## src/rtl/alu_seq_n_bits_pkg.sv

```systemverilog
// Shared types for the sequential ALU: opcodes, FSM states and the multi-cycle opcode test.
// Optional multiplier is enabled by defining ALU_SEQ_MUL_EN.
package alu_seq_pkg;

  typedef enum logic [3:0] {
    OP_ADD  = 4'd0,
    OP_SUB  = 4'd1,
    OP_AND  = 4'd2,
    OP_OR   = 4'd3,
    OP_XOR  = 4'd4,
    OP_LSR  = 4'd5,
    OP_LSL  = 4'd6,
    OP_MOD  = 4'd7,
    OP_PASS = 4'd8,
    OP_DIV  = 4'd9,
    OP_MUL  = 4'd10
  } op_e;

  typedef enum logic [1:0] {
    ST_IDLE,
    ST_CALC,
    ST_FIN
  } state_e;

  function automatic logic is_multicycle(op_e op);
`ifdef ALU_SEQ_MUL_EN
    return (op == OP_MOD) || (op == OP_DIV) || (op == OP_MUL);
`else
    return (op == OP_MOD) || (op == OP_DIV);
`endif
  endfunction

endpackage

```

## src/rtl/alu_seq_n_bits_if.sv

```systemverilog
// Request/result bundle between the controller (master) and the sequential ALU (slave).
interface alu_seq_n_bits_if #(parameter int N = 8);
  logic         start;
  logic [N-1:0] a;
  logic [N-1:0] b;
  logic [3:0]   control;
  logic         busy;
  logic         done;
  logic [N-1:0] result;
  logic         v;
  logic         c;
  logic         n;
  logic         z;
  logic         dz;

  modport master (
    output start, a, b, control,
    input  busy, done, result, v, c, n, z, dz
  );

  modport slave (
    input  start, a, b, control,
    output busy, done, result, v, c, n, z, dz
  );
endinterface

```

## src/rtl/alu_seq_n_bits_divider.sv

```systemverilog
// Iterative unsigned restoring divider: load once, then one quotient bit per step (MSB first).
module seq_divider_n_bits #(parameter int N = 8) (
  input  logic         clk,
  input  logic         rst_n,
  input  logic         load,
  input  logic         step,
  input  logic [N-1:0] dividend,
  input  logic [N-1:0] divisor,
  output logic [N-1:0] quotient,
  output logic [N-1:0] remainder
);
  logic [N-1:0] quo_q, quo_d;
  logic [N-1:0] rem_q, rem_d;
  logic [N-1:0] dvs_q, dvs_d;
  logic [N:0]   shifted;
  logic [N:0]   trial;

  always_comb begin
    quo_d   = quo_q;
    rem_d   = rem_q;
    dvs_d   = dvs_q;
    shifted = {rem_q, quo_q[N-1]};
    // Partial remainder is always < 2*divisor, so bit N of trial is a clean borrow.
    trial   = shifted - {1'b0, dvs_q};
    if (load) begin
      quo_d = dividend;
      rem_d = '0;
      dvs_d = divisor;
    end else if (step) begin
      if (!trial[N]) begin
        rem_d = trial[N-1:0];
        quo_d = {quo_q[N-2:0], 1'b1};
      end else begin
        rem_d = shifted[N-1:0];
        quo_d = {quo_q[N-2:0], 1'b0};
      end
    end
  end

  always_ff @(posedge clk or negedge rst_n) begin
    if (!rst_n) begin
      quo_q <= '0;
      rem_q <= '0;
      dvs_q <= '0;
    end else begin
      quo_q <= quo_d;
      rem_q <= rem_d;
      dvs_q <= dvs_d;
    end
  end

  assign quotient  = quo_q;
  assign remainder = rem_q;
endmodule

```

## src/rtl/alu_seq_n_bits.sv

```systemverilog
// Registered, handshaked N-bit ALU with iterative div/mod and optional shift-add multiply.
// Define ALU_SEQ_MUL_EN to build the multiplier; otherwise opcode 10 is treated as illegal.
module alu_seq_n_bits
  import alu_seq_pkg::*;
#(
  parameter int N = 8
) (
  input logic             clk,
  input logic             rst_n,
  alu_seq_n_bits_if.slave bus
);
  localparam int           CW        = $clog2(N);
  localparam logic [N-1:0] SHIFT_LIM = N'(N);

  state_e       state_q, state_d;
  op_e          op_q, op_d, start_op;
  logic [N-1:0] a_q, a_d, b_q, b_d;
  logic [CW-1:0] cnt_q, cnt_d;
  logic         busy_q, busy_d, done_q, done_d;
  logic [N-1:0] result_q, result_d;
  logic         v_q, v_d, c_q, c_d, n_q, n_d, z_q, z_d, dz_q, dz_d;
  logic         start_dz, div_load, div_step;
  logic [N-1:0] div_quo, div_rem;
  logic [N-1:0] alu_res;
  logic         alu_v, alu_c, alu_dz;
  logic [N:0]   sum_add, sum_sub;
`ifdef ALU_SEQ_MUL_EN
  logic [2*N-1:0] mcand_q, mcand_d, prod_q, prod_d;
  logic [N-1:0]   mplier_q, mplier_d;
`endif

  seq_divider_n_bits #(.N(N)) u_div (
    .clk       (clk),
    .rst_n     (rst_n),
    .load      (div_load),
    .step      (div_step),
    .dividend  (bus.a),
    .divisor   (bus.b),
    .quotient  (div_quo),
    .remainder (div_rem)
  );

  assign start_op = op_e'(bus.control);
  assign start_dz = ((start_op == OP_DIV) || (start_op == OP_MOD)) && (bus.b == '0);
  assign sum_add  = {1'b0, a_q} + {1'b0, b_q};
  assign sum_sub  = {1'b0, a_q} + {1'b0, ~b_q} + {{N{1'b0}}, 1'b1};

  // Result decode from the latched operands; only sampled in FIN.
  always_comb begin
    alu_res = '0;
    alu_v   = 1'b0;
    alu_c   = 1'b0;
    alu_dz  = 1'b0;
    case (op_q)
      OP_ADD: begin
        alu_res = sum_add[N-1:0];
        alu_c   = sum_add[N];
        alu_v   = (a_q[N-1] == b_q[N-1]) && (alu_res[N-1] != a_q[N-1]);
      end
      OP_SUB: begin
        alu_res = sum_sub[N-1:0];
        alu_c   = sum_sub[N];
        alu_v   = (a_q[N-1] != b_q[N-1]) && (alu_res[N-1] != a_q[N-1]);
      end
      OP_AND:  alu_res = a_q & b_q;
      OP_OR:   alu_res = a_q | b_q;
      OP_XOR:  alu_res = a_q ^ b_q;
      OP_LSR:  alu_res = (b_q >= SHIFT_LIM) ? '0 : (a_q >> b_q);
      OP_LSL:  alu_res = (b_q >= SHIFT_LIM) ? '0 : (a_q << b_q);
      OP_PASS: alu_res = a_q;
      OP_MOD: begin
        alu_dz  = (b_q == '0);
        alu_res = alu_dz ? a_q : div_rem;
      end
      OP_DIV: begin
        alu_dz  = (b_q == '0);
        alu_res = alu_dz ? '1 : div_quo;
      end
`ifdef ALU_SEQ_MUL_EN
      OP_MUL: begin
        alu_res = prod_q[N-1:0];
        alu_c   = |prod_q[2*N-1:N];
        alu_v   = |prod_q[2*N-1:N];
      end
`endif
      default: alu_res = '0;
    endcase
  end

  always_comb begin
    state_d  = state_q;
    op_d     = op_q;
    a_d      = a_q;
    b_d      = b_q;
    cnt_d    = cnt_q;
    busy_d   = busy_q;
    done_d   = 1'b0;
    result_d = result_q;
    v_d      = v_q;
    c_d      = c_q;
    n_d      = n_q;
    z_d      = z_q;
    dz_d     = dz_q;
    div_load = 1'b0;
    div_step = 1'b0;
`ifdef ALU_SEQ_MUL_EN
    mcand_d  = mcand_q;
    mplier_d = mplier_q;
    prod_d   = prod_q;
`endif
    case (state_q)
      ST_IDLE: begin
        if (bus.start) begin
          a_d    = bus.a;
          b_d    = bus.b;
          op_d   = start_op;
          busy_d = 1'b1;
          if (is_multicycle(start_op) && !start_dz) begin
            state_d  = ST_CALC;
            cnt_d    = CW'(N - 1);
            div_load = 1'b1;
`ifdef ALU_SEQ_MUL_EN
            mcand_d  = {{N{1'b0}}, bus.a};
            mplier_d = bus.b;
            prod_d   = '0;
`endif
          end else begin
            state_d = ST_FIN;
          end
        end
      end
      ST_CALC: begin
        div_step = 1'b1;
`ifdef ALU_SEQ_MUL_EN
        if (mplier_q[0]) prod_d = prod_q + mcand_q;
        mcand_d  = mcand_q << 1;
        mplier_d = mplier_q >> 1;
`endif
        cnt_d = cnt_q - CW'(1);
        if (cnt_q == '0) state_d = ST_FIN;
      end
      ST_FIN: begin
        result_d = alu_res;
        v_d      = alu_v;
        c_d      = alu_c;
        n_d      = alu_res[N-1];
        z_d      = (alu_res == '0);
        dz_d     = alu_dz;
        done_d   = 1'b1;
        busy_d   = 1'b0;
        state_d  = ST_IDLE;
      end
      default: state_d = ST_IDLE;
    endcase
  end

  always_ff @(posedge clk or negedge rst_n) begin
    if (!rst_n) begin
      state_q  <= ST_IDLE;
      op_q     <= OP_ADD;
      a_q      <= '0;
      b_q      <= '0;
      cnt_q    <= '0;
      busy_q   <= 1'b0;
      done_q   <= 1'b0;
      result_q <= '0;
      v_q      <= 1'b0;
      c_q      <= 1'b0;
      n_q      <= 1'b0;
      z_q      <= 1'b0;
      dz_q     <= 1'b0;
`ifdef ALU_SEQ_MUL_EN
      mcand_q  <= '0;
      mplier_q <= '0;
      prod_q   <= '0;
`endif
    end else begin
      state_q  <= state_d;
      op_q     <= op_d;
      a_q      <= a_d;
      b_q      <= b_d;
      cnt_q    <= cnt_d;
      busy_q   <= busy_d;
      done_q   <= done_d;
      result_q <= result_d;
      v_q      <= v_d;
      c_q      <= c_d;
      n_q      <= n_d;
      z_q      <= z_d;
      dz_q     <= dz_d;
`ifdef ALU_SEQ_MUL_EN
      mcand_q  <= mcand_d;
      mplier_q <= mplier_d;
      prod_q   <= prod_d;
`endif
    end
  end

  assign bus.busy   = busy_q;
  assign bus.done   = done_q;
  assign bus.result = result_q;
  assign bus.v      = v_q;
  assign bus.c      = c_q;
  assign bus.n      = n_q;
  assign bus.z      = z_q;
  assign bus.dz     = dz_q;
endmodule

```

## src/flat_wrapper.sv

```systemverilog
// flat-port wrapper written by rule: the top's interface ports become plain ports
module alu_seq_n_bits_flat import alu_seq_pkg::*;
#(
  parameter int N = 8
)
  (clk, rst_n, bus_start, bus_a, bus_b, bus_control, bus_busy, bus_done, bus_result, bus_v, bus_c, bus_n, bus_z, bus_dz);
  alu_seq_n_bits_if #(.N(N)) bus_i ();
  input logic clk;
  input logic rst_n;
  input wire logic [$bits(bus_i.start)-1:0] bus_start;
  input wire logic [$bits(bus_i.a)-1:0] bus_a;
  input wire logic [$bits(bus_i.b)-1:0] bus_b;
  input wire logic [$bits(bus_i.control)-1:0] bus_control;
  output wire logic [$bits(bus_i.busy)-1:0] bus_busy;
  output wire logic [$bits(bus_i.done)-1:0] bus_done;
  output wire logic [$bits(bus_i.result)-1:0] bus_result;
  output wire logic [$bits(bus_i.v)-1:0] bus_v;
  output wire logic [$bits(bus_i.c)-1:0] bus_c;
  output wire logic [$bits(bus_i.n)-1:0] bus_n;
  output wire logic [$bits(bus_i.z)-1:0] bus_z;
  output wire logic [$bits(bus_i.dz)-1:0] bus_dz;
  assign bus_i.start = bus_start;
  assign bus_i.a = bus_a;
  assign bus_i.b = bus_b;
  assign bus_i.control = bus_control;
  assign bus_busy = bus_i.busy;
  assign bus_done = bus_i.done;
  assign bus_result = bus_i.result;
  assign bus_v = bus_i.v;
  assign bus_c = bus_i.c;
  assign bus_n = bus_i.n;
  assign bus_z = bus_i.z;
  assign bus_dz = bus_i.dz;
  alu_seq_n_bits #(.N(N)) u_core (.clk(clk), .rst_n(rst_n), .bus(bus_i));
endmodule
```

## config.mk

```make
export PLATFORM = ihp-sg13g2
export DESIGN_NAME = alu_seq_n_bits_flat
export DESIGN_NICKNAME = d
export VERILOG_FILES = /design/src/rtl/alu_seq_n_bits_pkg.sv /design/src/rtl/alu_seq_n_bits_if.sv /design/src/rtl/alu_seq_n_bits_divider.sv /design/src/rtl/alu_seq_n_bits.sv /design/src/flat_wrapper.sv
export SDC_FILE = /design/constraint.sdc
export NUM_CORES = 1
export LEC_CHECK = 0
export BUFFER_PORTS_ARGS = -buffer_cell sg13g2_buf_2
export CAP_MARGIN = 20
export CELL_PAD_IN_SITES_DETAIL_PLACEMENT = 0
export CELL_PAD_IN_SITES_GLOBAL_PLACEMENT = 1
export CORE_MARGIN = 20
export CORE_UTILIZATION = 49
export CTS_CLUSTER_SIZE = 4
export DETAILED_ROUTE_END_ITERATION = 6
export PLACE_DENSITY = 0.79
export RECOVER_POWER = 100
export SKIP_CTS_REPAIR_TIMING = 1
export SYNTH_ARGS = -nofsm -noshare
export SYNTH_HDL_FRONTEND = slang
export SYNTH_SLANG_ARGS = --single-unit
```

## constraint.sdc

```tcl
create_clock -name clk -period 2.1 [get_ports clk]
set_clock_uncertainty 0.1 [all_clocks]
set_input_delay 0.42 -clock clk [delete_from_list [all_inputs] [get_ports clk]]
set_output_delay 0.42 -clock clk [all_outputs]
set_load 0.02 [all_outputs]
```

After elaboration in Yosys (flattened, before gate mapping). Cells that the tools add are included.

Register bits: 64. Input port bits: 23.

Shifts and indexed selects: 2. $lt $le $gt $ge: 1. Muxes and demuxes: 28. Reduce and logical (&&, ||, !) cells: 20. Add/subtract/negate cells: 5. Equal/unequal tests: 20. Bitwise logic cells: 4.

Operators by type and width (number): $pmux 8 s10 (1); $mux 8 (9); $logic_not 8->1 (3); $eq 4x3->1 const B (5); $add 8x8->9 (2); $eq 4x4->1 const B (3); $add 9x1->9 const B (1); $sub 9x8->9 (1); $and 8x8->8 (1); $eq 4x2->1 const B (2); $ge 8x4->1 const B (1); $mux 1 (8); $not 8->8 (1); $or 8x8->8 (1); $shl 8x8->8 (1); $shr 8x8->8 (1); $xor 8x8->8 (1); $mux 2 (3); $mux 3 (2); $pmux 1 s2 (3); $pmux 3 s2 (1); $reduce_and 2->1 (3); $reduce_bool 2->1 (3); $eq 4x1->1 const B (1); other kinds (16) (22).

Longest topological paths before layout. Gate-level depths: netlist (run 1).

Depth after elaboration: 9. Gate-level depth with buffers: 12.

Cells and area by module. From an unflattened synthesis (run 1), not the netlist that was laid out.

Cell total of the unflattened synthesis: 714. Area total of the unflattened synthesis: 9619.4 um^2.

Modules (own cells, without submodules): alu_seq_n_bits (area each 6798.0 um^2, seq. area each 1910.6 um^2, instances 1, cells each 518); seq_divider_n_bits (area each 2821.4 um^2, seq. area each 1175.7 um^2, instances 1, cells each 196).

Worst setup path after synthesis (run 1). No wires, ideal clock.

Path kind: reg2reg. Start: reg u_core.b_q[0]. End: reg u_core.z_q, in the netlist u_core.bus.z. Library setup time: 117 ps. Path buffers: 3. Arrival: 1504 ps. Setup slack: 379 ps. Cell stages (with the launch flop): 11. Cells stage by stage: dfrbpq_1 buf_16 buf_2 buf_2 mux4_1 mux2_1 a22oi_1 nand4_1 a221oi_1 and4_1 a21o_1.

Longest elaborated chain between the ends: 5. Elaborated cells between the ends (all ways): 17.

RTL lines: from (decl) (RTL line alu_seq_n_bits.sv:17) `logic [N-1:0] a_q, a_d, b_q, b_d;`; from (signal assigned) (RTL line alu_seq_n_bits.sv:162) `b_q <= '0;`; from (signal assigned) (RTL line alu_seq_n_bits.sv:181) `b_q <= b_d;`; $not 8->8 (RTL line alu_seq_n_bits.sv:46) `assign sum_sub = {1'b0, a_q} + {1'b0, ~b_q} + {{N{1'b0}}, 1'b1};`; $add 8x8->9 (RTL line alu_seq_n_bits.sv:46); $add 9x1->9 (RTL line alu_seq_n_bits.sv:46); $pmux 8 s10 * (RTL line alu_seq_n_bits.sv:54) `case (op_q)`; $logic_not 8->1 * (RTL line alu_seq_n_bits.sv:147) `z_d = (alu_res == '0);`; to (signal assigned) (RTL line alu_seq_n_bits.sv:189) `z_q <= z_d;`; to (decl) (RTL line alu_seq_n_bits.sv:21) `logic v_q, v_d, c_q, c_d, n_q, n_d, z_q, z_d, dz_q, dz_d;`.

Every way passes the cells marked *; elsewhere a longest branch is shown, timed or not. A chain may end at the register's enable or synchronous reset.

Final worst setup path (run 1). Same ends and word-level chain as after synthesis.

==> metrics.md, run 1 <==
| Metric | Value |
|---|---|
| Worst path slowest cell | `dfrbpq_1` |
| Mux contribution to synthesized area | `0.0903` |
| Top_reg_cell synth | `dfrbpq_1` |
| Vias post-DR | `5417` |
| Arrival @ worst endpoint | `2160 ps` |
| GP Congestion | `0.565` |
| Flip-flop and latch count after synthesis | `63` |
| Total internal power | `4.32 mW` |
| Routed length on Metal2 | `11500 µm` |
| Iteration-0 DRC Markers | `498` |
| Mean Syn Cell Area | `13.7 µm²` |
| H-tree depth | `4` |
| Utilization of the core after routing | `0.555` |
| Fill cells | `1067` |
| Setup WS pre-CTS | `122 ps` |
| Worst min-delay path class | `in -> reg` |
| Fmax achieved | `491 MHz` |
| Clock insertion delay at the later pin of the skew report | `340 ps` |
| Worst reg2reg path depth | `10` |
| Crit. End Element | `register` |
| Max transition margin | `0.836` |
| Terminus of the critical flop-to-flop path | `u_core.bus.z` |
| Antenna diode count | `0` |
| Sw Share | `0.377` |
| Failing checks | `fanout limit` |
| Routed length per instance | `29.5 µm` |
| Chain of cells forming the critical path | `buf_2 > nor4_2 > and2_1 > a221oi_1 > a22oi_1 > nor4_2 > nand4_1 > nor4_1 > and4_1 > a21o_1` |
| Standby leakage power | `548 nW` |
| Metal4 layer wire length in the routed design | `1800 µm` |
| Longest Clk Path Bufs | `2` |
| Gr ovfl total | `0` |
| Setup repair after global routing missed its margin | `yes` |
| Required time of the critical path | `2220 ps` |
| Ratio of cells with drive above 1 in the final layout | `0.0785` |
| I/O Buffers | `37` |
| Source of the worst register-to-register timing path | `u_core.b_q[0]` |
| Max-slew violation count | `0` |
| Total wirelength of the detailed-routed design | `22500 µm` |
| TritonCTS Sinks | `63` |
| Source of the critical timing path | `u_core.b_q[0]` |
| Wire length of the first global-routing pass | `35300 µm` |
| Net switching power | `2.62 mW` |
| Tap cell count | `0` |
| Core Area | `0.0182 mm²` |
| Pins over their fanout limit | `1` |
| Number of nets with antenna violations after detailed routing | `0` |
| Slew of the pin with the lowest slew margin | `412 ps` |
| Critical path fanouts, max | `8` |
| Yosys synthesis warning count | `1` |
| Sequential cell area | `0.00309 mm²` |
| XOR/XNOR Fraction of Synth Area | `0.0186` |
| Cell Area, Synth | `0.00934 mm²` |
| PnR worst setup slack | `65.4 ps` |
| Area growth from synthesis to layout | `8.27%` |
| Initial cell density of the core | `0.513` |
| Final Non-Filler Cells | `764` |
| Fraction of the cycle the final worst path needs | `0.969` |
| Cells taking the most area after synthesis | `dfrbpq_1, mux2_1, o21ai_1` |
| Per-cell via count in the routed design | `7.09` |
| Slowest stage delay, CP | `250 ps` |
| Row count | `35` |
| Clock tree from TritonCTS | `done` |
| Metal3 routed WL | `9200 µm` |
| Number of cells after detailed placement | `737` |
| Post-layout min period | `2030 ps` |
| Final setup vio count | `0` |
| Cell chosen for the clock root | `buf_4` |
| Number of clock buffers inserted by TritonCTS | `17` |
| Synthesized instance count | `683` |
| Clock network power share | `0.132` |
| Category of the most critical setup path | `reg -> reg` |
| Hold path endpoint | `u_core.op_q[1]` |
| Simple logic cell fraction of the synthesized area | `0.312` |
| WP buf/inv | `1` |
| Post-synthesis compound-gate area fraction | `0.170` |
| Result of the run | `finished with violations` |
| Count of cells along the worst hold path | `3` |
| Iteration count of the initial detailed-routing pass | `5` |
| Max-cap viol count | `0` |
| Floorplan die area | `0.0317 mm²` |
| Via count of the first global-routing pass | `5219` |
| Mapped Nets | `706` |
| Cell mode on critical path | `nor4_2` |
| Post-synthesis cell type count | `37` |
| Max VDD drop | `9.86 mV` |
| Post-CTS clock slew at the launch and capture registers of the worst setup and hold paths | `30 ps` |
| Overall routing resource usage | `0.0985` |
| Fraction of synthesized cell area taken by the top area cell type | `0.330` |
| Post-detail-place hpwl | `18100 µm` |
| Top Family by Delay on Critical Path | `simple AND/OR/NAND/NOR gates` |
| Sequential power share | `0.393` |
| Start point of the worst min-delay path | `bus_control[1]` |
| Combined area of the multi-input logic cells | `0.00551 mm²` |
| DRC violation count after routing | `0` |
| Total Power Consumption | `6.94 mW` |
| Number of antenna violations at the first check in global routing | `0` |
| Setup crit start kind | `register` |
| Pwr dens | `686 mW/mm²` |
| Final Net Count | `788` |
| Worst-case register-to-register setup slack | `70 ps` |
| Sequential area share after synthesis | `0.330` |
| Die outline height | `178 µm` |
| Hold violation total from the final report | `0` |
| Boundary Pins | `38` |
| Share of power burned in combinational logic | `0.474` |
| Cell accounting for the most synthesized area | `dfrbpq_1` |
| Main combinational cell family by area after synthesis | `simple AND/OR/NAND/NOR gates` |
| Largest net degree at the start of global routing | `17` |
| Horizontal die dimension | `178 µm` |
## how the worst max path moves through the flow
stage,endpoint,cells after the start
2_1_floorplan,u_core.bus.z,10
3_3_place_gp,u_core.bus.z,10
3_5_place_dp,u_core.bus.z,10
4_1_cts,u_core.bus.z,10
5_1_grt,u_core.u_div.remainder[3],11
6_report,u_core.bus.z,10
## area by class of cell
type                    instances  area share
multi-input cells             532       0.545
flip-flops and latches         63       0.305
repair buffers                126      0.0974
clock inverters                 1    0.000538
clock buffers                  17      0.0387
inverters                      25      0.0135
## synthesized netlist by cell type (5+ instances only)
library cell  instances
nand2_1              74
a22oi_1              20
xnor2_1              10
inv_1                25
buf_1                37
nor2b_1              23
dfrbpq_1             63
o21ai_1              63
mux4_1                5
buf_4                 8
nor2_1               42
a21oi_1              52
and2_1               25
mux2_1               36
or2_1                11
a221oi_1             14
nand2b_1             34
nand4_1              22
nand3_1              34
buf_2                16
nor4_2                7
a21o_1                9
nor3_1               20
nor4_1                7
## placed cells by master (no fill, tap or decap), types with 22 or more instances in the layout
master,instances
a21oi_1,52
and2_1,25
buf_1,96
buf_2,27
dfrbpq_1,63
inv_1,26
mux2_1,36
nand2_1,74
nand2b_1,34
nand3_1,34
nand4_1,22
nor2_1,42
nor2b_1,23
o21ai_1,63
## cell families (layout without fill, tap and decap cells)
| family | Yosys count | in the layout |
|---|---|---|
| simple gates | 320 | 320 |
| compound gates | 159 | 159 |
| buf+inv | 88 | 169 |
| flops | 63 | 63 |
| mux | 41 | 41 |
| xor+xnor | 12 | 12 |
## through the flow
step	instance area, µm²	hold WS (ps)	TNS (ps)
final	10100	156	0
after global placement	9690	175	0
after global routing	10100	131	-131
after detailed placement	9690	175	0
after CTS	10100	148	0
after floorplan	9340	181	0
## sequential cells by signal (all words and copies together) (netlist names)
name                    count
u_core.a_q                  8
u_core.b_q                  8
u_core.bus.busy             1
u_core.bus.c                1
u_core.bus.done             1
u_core.bus.dz               1
u_core.bus.n                1
u_core.bus.result           7
u_core.bus.v                1
u_core.bus.z                1
u_core.cnt_q                3
u_core.op_q                 4
u_core.state_q              2
u_core.u_div.dvs_q          8
u_core.u_div.quotient       8
u_core.u_div.remainder      8
## tightest hold or removal path, cell delays in order
cell and delay, ps:
buf_2 70, nand2_1 30, o21ai_1 40
## per-layer routing
layer / track usage / share of wire
Metal2: 0.257 / 0.51
Metal3: 0.145 / 0.41
Metal4: 0.00547 / 0.080
Metal5: 0 / 0.0038
## power groups by stage
stage | logic, mW | clock network (mW) | registers [mW]
detailed placement | 3.17 | 0 | 2.75
CTS | 3.19 | 0.936 | 2.74
floorplan | 2.58 | 0 | 2.54
global route | 3.61 | 0.988 | 2.80
global placement | 3.11 | 0 | 2.73
finish | 3.29 | 0.920 | 2.73
(Power assumes the default switching activity.)
==> run 2: changes to the inputs <==
--- a/config.mk
+++ b/config.mk
@@ -13,7 +13,7 @@
 export CORE_UTILIZATION = 49
 export CTS_CLUSTER_SIZE = 4
 export DETAILED_ROUTE_END_ITERATION = 6
-export PLACE_DENSITY = 0.79
+export PLACE_DENSITY = 0.85
 export RECOVER_POWER = 100
 export SKIP_CTS_REPAIR_TIMING = 1
 export SYNTH_ARGS = -nofsm -noshare
==> run 2 against run 1 <==
The flow still finishes with violations (fanout limit). Die area is the same. Clock power shrank 2.5%. Total power shrank 1.9%. Largest cell class unchanged.
==> metrics.md, run 2 (synthesis results as in run 1) <==
| Metric | Value |
|---|---|
| Result of the run | `finished with violations` |
| Failing checks | `fanout limit` |
| H-tree depth | `4` |
| Final non-filler cell area | `0.0101 mm²` |
| I/O Buffers | `37` |
| Vias post-DR | `5222` |
| Initial cell density of the core | `0.513` |
| Max VDD drop | `11.8 mV` |
| Number of nets with antenna violations after detailed routing | `0` |
| Post-layout min period | `1980 ps` |
| Category of the most critical setup path | `reg -> reg` |
| Iteration-0 DRC Markers | `410` |
| Area growth from synthesis to layout | `7.88%` |
| Max transition margin | `0.794` |
| Most common library cell in the layout ignoring fill and taps | `buf_1` |
| Crit. End Element | `register` |
| Metal4 layer wire length in the routed design | `1240 µm` |
| Routed length on Metal2 | `10000 µm` |
| Setup crit start kind | `register` |
| Hold violation total from the final report | `0` |
| Horizontal die dimension | `178 µm` |
| Largest net degree at the start of global routing | `17` |
| GP Congestion | `0.516` |
| Number of clock buffers inserted by TritonCTS | `17` |
| DRC violation count after routing | `0` |
| Overall routing resource usage | `0.0920` |
| Routed length per instance | `27.9 µm` |
| Wire length of the first global-routing pass | `33200 µm` |
| PnR worst setup slack | `124 ps` |
| Arrival @ worst endpoint | `2090 ps` |
| Critical path fanouts, max | `8` |
| Gr ovfl total | `0` |
| Ratio of cells with drive above 1 in the final layout | `0.0696` |
| Worst min-delay path class | `in -> reg` |
| Pwr dens | `676 mW/mm²` |
| Standby leakage power | `556 nW` |
| Slew of the pin with the lowest slew margin | `518 ps` |
| Fmax achieved | `506 MHz` |
| Required time of the critical path | `2210 ps` |
| Tap cell count | `0` |
| Total Power Consumption | `6.81 mW` |
| Final Non-Filler Cells | `761` |
| Pins over their fanout limit | `1` |
| Iteration count of the initial detailed-routing pass | `5` |
| Row count | `35` |
| Via count of the first global-routing pass | `5098` |
| Most frequent cells in the layout | `buf_1, nand2_1, o21ai_1, dfrbpq_1, a21oi_1` |
| Cell chosen for the clock root | `buf_4` |
| Boundary Pins | `38` |
| Fraction of the cycle the final worst path needs | `0.941` |
| Final setup vio count | `0` |
| Max-cap viol count | `0` |
| Per-cell via count in the routed design | `6.86` |
| Post-detail-place hpwl | `17400 µm` |
| Fill cells | `1055` |
| Post-CTS clock slew at the launch and capture registers of the worst setup and hold paths | `30 ps` |
| Setup WS pre-CTS | `132 ps` |
| Number of antenna violations at the first check in global routing | `0` |
| Clock insertion delay at the later pin of the skew report | `330 ps` |
| Metal3 routed WL | `9910 µm` |
| Core Area | `0.0182 mm²` |
| Max-slew violation count | `0` |
| Final Net Count | `785` |
| Floorplan die area | `0.0317 mm²` |
| Number of cells after detailed placement | `743` |
| Die outline height | `178 µm` |
| Total wirelength of the detailed-routed design | `21200 µm` |
| Longest Clk Path Bufs | `2` |
| Clock tree from TritonCTS | `done` |
| Final worst hold slack | `165 ps` |
| Antenna diode count | `0` |
| TritonCTS Sinks | `63` |
| Total cell area at the placement stage | `0.00971 mm²` |
==> run 2: cell count changes in the layout (fill, tap and decap cells not counted), sizes merged <==
cell / delta
buf: -3
==> run 2: final timing paths <==
| path | slack, ps | cells after the start | to | start |
|---|---|---|---|---|
| max | 120 | 11 | u_core.bus.z | u_core.b_q[0] |
| min | 170 | 3 | u_core.a_q[1] | bus_a[1] |
| max reg2reg | 120 | 11 | u_core.bus.z | u_core.b_q[0] |
| min reg2reg | 180 | 2 | u_core.bus.result[3] | u_core.bus.result[3] |
| max in group asynchronous | 1110 | 3 | u_core.bus.result[0] | rst_n |
| min in group asynchronous | 440 | 2 | u_core.u_div.remainder[6] | rst_n |
==> run 2: per-layer routing <==
| metal | up-vias | share of wire | GRT usage |
|---|---|---|---|
| Metal5 | - | 0.0030 | 0 |
| Metal4 | 10 | 0.058 | 0.00346 |
| Metal3 | 209 | 0.47 | 0.153 |
| Metal2 | 2394 | 0.47 | 0.219 |
| Metal1 | 2609 | - | - |
==> run 2: worst max-delay path, stage by stage, from the launching register on <==
cell and delay [ps]:
dfrbpq_1 230, buf_4 160, buf_1 160, mux2_1 210, nand2b_1 120, nand4_1 70, o21ai_1 80, nor4_2 160
nand4_1 170, nor4_2 110, and4_1 180, a21o_1 100
==> run 2: through the flow <==
step	setup TNS (ps)	utilization
2_1_floorplan	0	-
4_1_cts	0	0.555
3_5_place_dp	0	0.533
6_report	0	0.553
3_3_place_gp	0	0.533
5_1_grt	-4.58	0.553
==> run 2: area by class of cell <==
class | instances | area, µm² | share of cell area
flip-flops and latches | 63 | 3090 | 0.306
multi-input cells | 532 | 5520 | 0.548
inverters | 25 | 138 | 0.0137
repair buffers | 123 | 936 | 0.0929
clock inverters | 1 | 5.44 | 0.000540
clock buffers | 17 | 392 | 0.0389
==> run 2: power breakdown <==
part	total (mW)	internal (mW)	switching, mW
clock	0.897	0.574	0.323
sequential	2.71	2.32	0.390
combinational	3.21	1.37	1.83
==> run 3: changes to the inputs <==
--- a/config.mk
+++ b/config.mk
@@ -5,12 +5,13 @@
 export SDC_FILE = /design/constraint.sdc
 export NUM_CORES = 1
 export LEC_CHECK = 0
+export ABC_AREA = 1
 export BUFFER_PORTS_ARGS = -buffer_cell sg13g2_buf_2
 export CAP_MARGIN = 20
 export CELL_PAD_IN_SITES_DETAIL_PLACEMENT = 0
 export CELL_PAD_IN_SITES_GLOBAL_PLACEMENT = 1
 export CORE_MARGIN = 20
-export CORE_UTILIZATION = 49
+export CORE_UTILIZATION = 47
 export CTS_CLUSTER_SIZE = 4
 export DETAILED_ROUTE_END_ITERATION = 6
 export PLACE_DENSITY = 0.85
==> run 3 against run 2 <==
The run still ends with fanout limit unresolved. Critical path depth is 6 higher. Synthesized area shrank 14%. Flip-flop and latch count unchanged. Register-to-register slack better by 90 ps. Clock power is 2% higher. Die area shrank 8.3%. Cell count decreased by 6.6%. Critical path type unchanged. Highest routed layer unchanged.
==> metrics.md, run 3 <==
| Metric | Value |
|---|---|
| Result of the run | `finished with violations` |
| Failing checks | `fanout limit` |
| Slew of the pin with the lowest slew margin | `531 ps` |
| Post-detail-place hpwl | `14600 µm` |
| Clock tree from TritonCTS | `done` |
| Cells taking the most area after synthesis | `dfrbpq_1, nand2_1, o21ai_1` |
| PnR worst setup slack | `218 ps` |
| H-tree depth | `4` |
| Standby leakage power | `497 nW` |
| Tap cell count | `0` |
| Fraction of synthesized cell area taken by the top area cell type | `0.385` |
| Row count | `33` |
| Max-cap viol count | `0` |
| Post-synthesis cell type count | `29` |
| Horizontal die dimension | `171 µm` |
| Core Area | `0.0162 mm²` |
| I/O Buffers | `37` |
| Cell chosen for the clock root | `buf_4` |
| Setup crit start kind | `register` |
| Number of nets with antenna violations after detailed routing | `0` |
| Max-slew violation count | `0` |
| Mean Syn Cell Area | `12.6 µm²` |
| Category of the most critical setup path | `reg -> reg` |
| Worst min-delay path class | `in -> reg` |
| Pins over their fanout limit | `1` |
| Post-layout min period | `1880 ps` |
| Top Family by Delay on Critical Path | `simple AND/OR/NAND/NOR gates` |
| DRC violation count after routing | `0` |
| Chain of cells forming the critical path | `inv_1 > nor2_1 > nand2_1 > nor3_1 > inv_1 > nor2_1 > inv_1 > nor2_1 > nor4_1 > nand3b_1 > nor2_1 > nand3_1 > nor2_2 > nand2_2 > nor2_2 > nand2_1 > nand2_1` |
| GP Congestion | `0.511` |
| Iteration count of the initial detailed-routing pass | `4` |
| Yosys synthesis warning count | `1` |
| Clock insertion delay at the later pin of the skew report | `330 ps` |
| Top_reg_cell synth | `dfrbpq_1` |
| Slowest stage delay, CP | `250 ps` |
| Ratio of cells with drive above 1 in the final layout | `0.103` |
| Routed length on Metal2 | `8970 µm` |
| Largest net degree at the start of global routing | `17` |
| Area growth from synthesis to layout | `10.2%` |
| Routed length per instance | `24.8 µm` |
| Worst path slowest cell | `nor3_1` |
| Boundary Pins | `38` |
| Floorplan die area | `0.0291 mm²` |
| Antenna diode count | `0` |
| Fraction of the cycle the final worst path needs | `0.896` |
| Most common library cell in the layout ignoring fill and taps | `nand2_1` |
| Fmax achieved | `531 MHz` |
| Critical path fanouts, max | `4` |
| Via count of the first global-routing pass | `4359` |
| Arrival @ worst endpoint | `2000 ps` |
| Per-cell via count in the routed design | `6.24` |
| Cell accounting for the most synthesized area | `dfrbpq_1` |
| Total wirelength of the detailed-routed design | `17600 µm` |
| TritonCTS Sinks | `63` |
| Number of antenna violations at the first check in global routing | `0` |
| Utilization of the core after routing | `0.544` |
| Cell mode on critical path | `nor2_1` |
| Hold violation total from the final report | `0` |
| Mapped Nets | `657` |
| Required time of the critical path | `2210 ps` |
| Cell Area, Synth | `0.00801 mm²` |
| Post-CTS clock slew at the launch and capture registers of the worst setup and hold paths | `30 ps` |
| Metal4 layer wire length in the routed design | `1210 µm` |
| Flip-flop and latch count after synthesis | `63` |
| Most frequent cells after synthesis | `nand2_1, inv_1, o21ai_1` |
| Max VDD drop | `11.3 mV` |
| Metal3 routed WL | `7380 µm` |
| Overall routing resource usage | `0.0844` |
| Sequential area share after synthesis | `0.385` |
| Crit. End Element | `register` |
| Max transition margin | `0.788` |
| Synthesized instance count | `634` |
| WP buf/inv | `3` |
| Initial cell density of the core | `0.494` |
| Die outline height | `171 µm` |
| Final Net Count | `735` |
| Longest Clk Path Bufs | `2` |
| Final setup vio count | `0` |
| Number of clock buffers inserted by TritonCTS | `17` |
| Pwr dens | `720 mW/mm²` |
| Iteration-0 DRC Markers | `373` |
| Gr ovfl total | `0` |
| Most frequent cells in the layout | `nand2_1, inv_1, o21ai_1` |
| Setup WS pre-CTS | `198 ps` |
| Wire length of the first global-routing pass | `27600 µm` |
| Most common cell in the synthesized netlist | `nand2_1` |
| Vias post-DR | `4439` |
## run 3: cell families (layout without fill, tap and decap cells)
kind of cell | Yosys count | in the layout | synth area share
AND/OR/NAND/NOR | 338 | 338 | 0.354
AO/OA/AOI/OAI | 111 | 111 | 0.135
buffers and inverters | 99 | 176 | 0.0809
flip-flops | 63 | 63 | 0.385
XOR/XNOR | 17 | 17 | 0.0308
multiplexers | 6 | 6 | 0.0136
## run 3: metal layers
| metal | global-route usage | part of all wire |
|---|---|---|
| Metal2 | 0.216 | 0.51 |
| Metal3 | 0.128 | 0.42 |
| Metal4 | 0.00442 | 0.069 |
| Metal5 | 0 | 0.0037 |
## run 3: final timing paths
path	cells after the start	startpoint	end	slack, ps
setup / recovery	17	u_core.op_q[2]	u_core.bus.z	220
hold / removal	3	bus_a[3]	u_core.a_q[3]	170
setup reg to reg	17	u_core.op_q[2]	u_core.bus.z	220
hold reg to reg	2	u_core.bus.z	u_core.bus.z	190
max in group asynchronous	3	rst_n	u_core.a_q[2]	1100
min in group asynchronous	1	rst_n	u_core.u_div.remainder[6]	270
## run 3: metrics by stage
stage	cell area, µm²	hold slack, ps	instances	power (mW)	setup TNS (ps)
final	8820	170	711	6.36	0
after CTS	8830	156	708	6.37	0
after detailed placement	8430	185	690	5.44	0
after global placement	8430	185	690	5.40	0
after global routing	8820	152	711	6.81	-0.801
after floorplan	8010	172	634	4.72	0
## run 3: final cells by class
type / count / area [µm²]
multi-input combinational: 472 / 4270
sequential: 63 / 3090
clock inverter: 1 / 5.44
clock buffer: 17 / 392
inverter: 75 / 419
fill: 975 / 7400
timing repair buffer: 83 / 644
## run 3: tightest hold or removal path, delay by kind of cell
kind            cells  cell delay [ps]
compound gates      1               40
buf+inv             1               70
simple gates        1               40
## run 3: power by group
| part | internal [mW] | switching, mW |
|---|---|---|
| clock network | 0.574 | 0.336 |
| logic | 1.02 | 1.73 |
| registers | 2.36 | 0.333 |
| total | 3.95 | 2.40 |
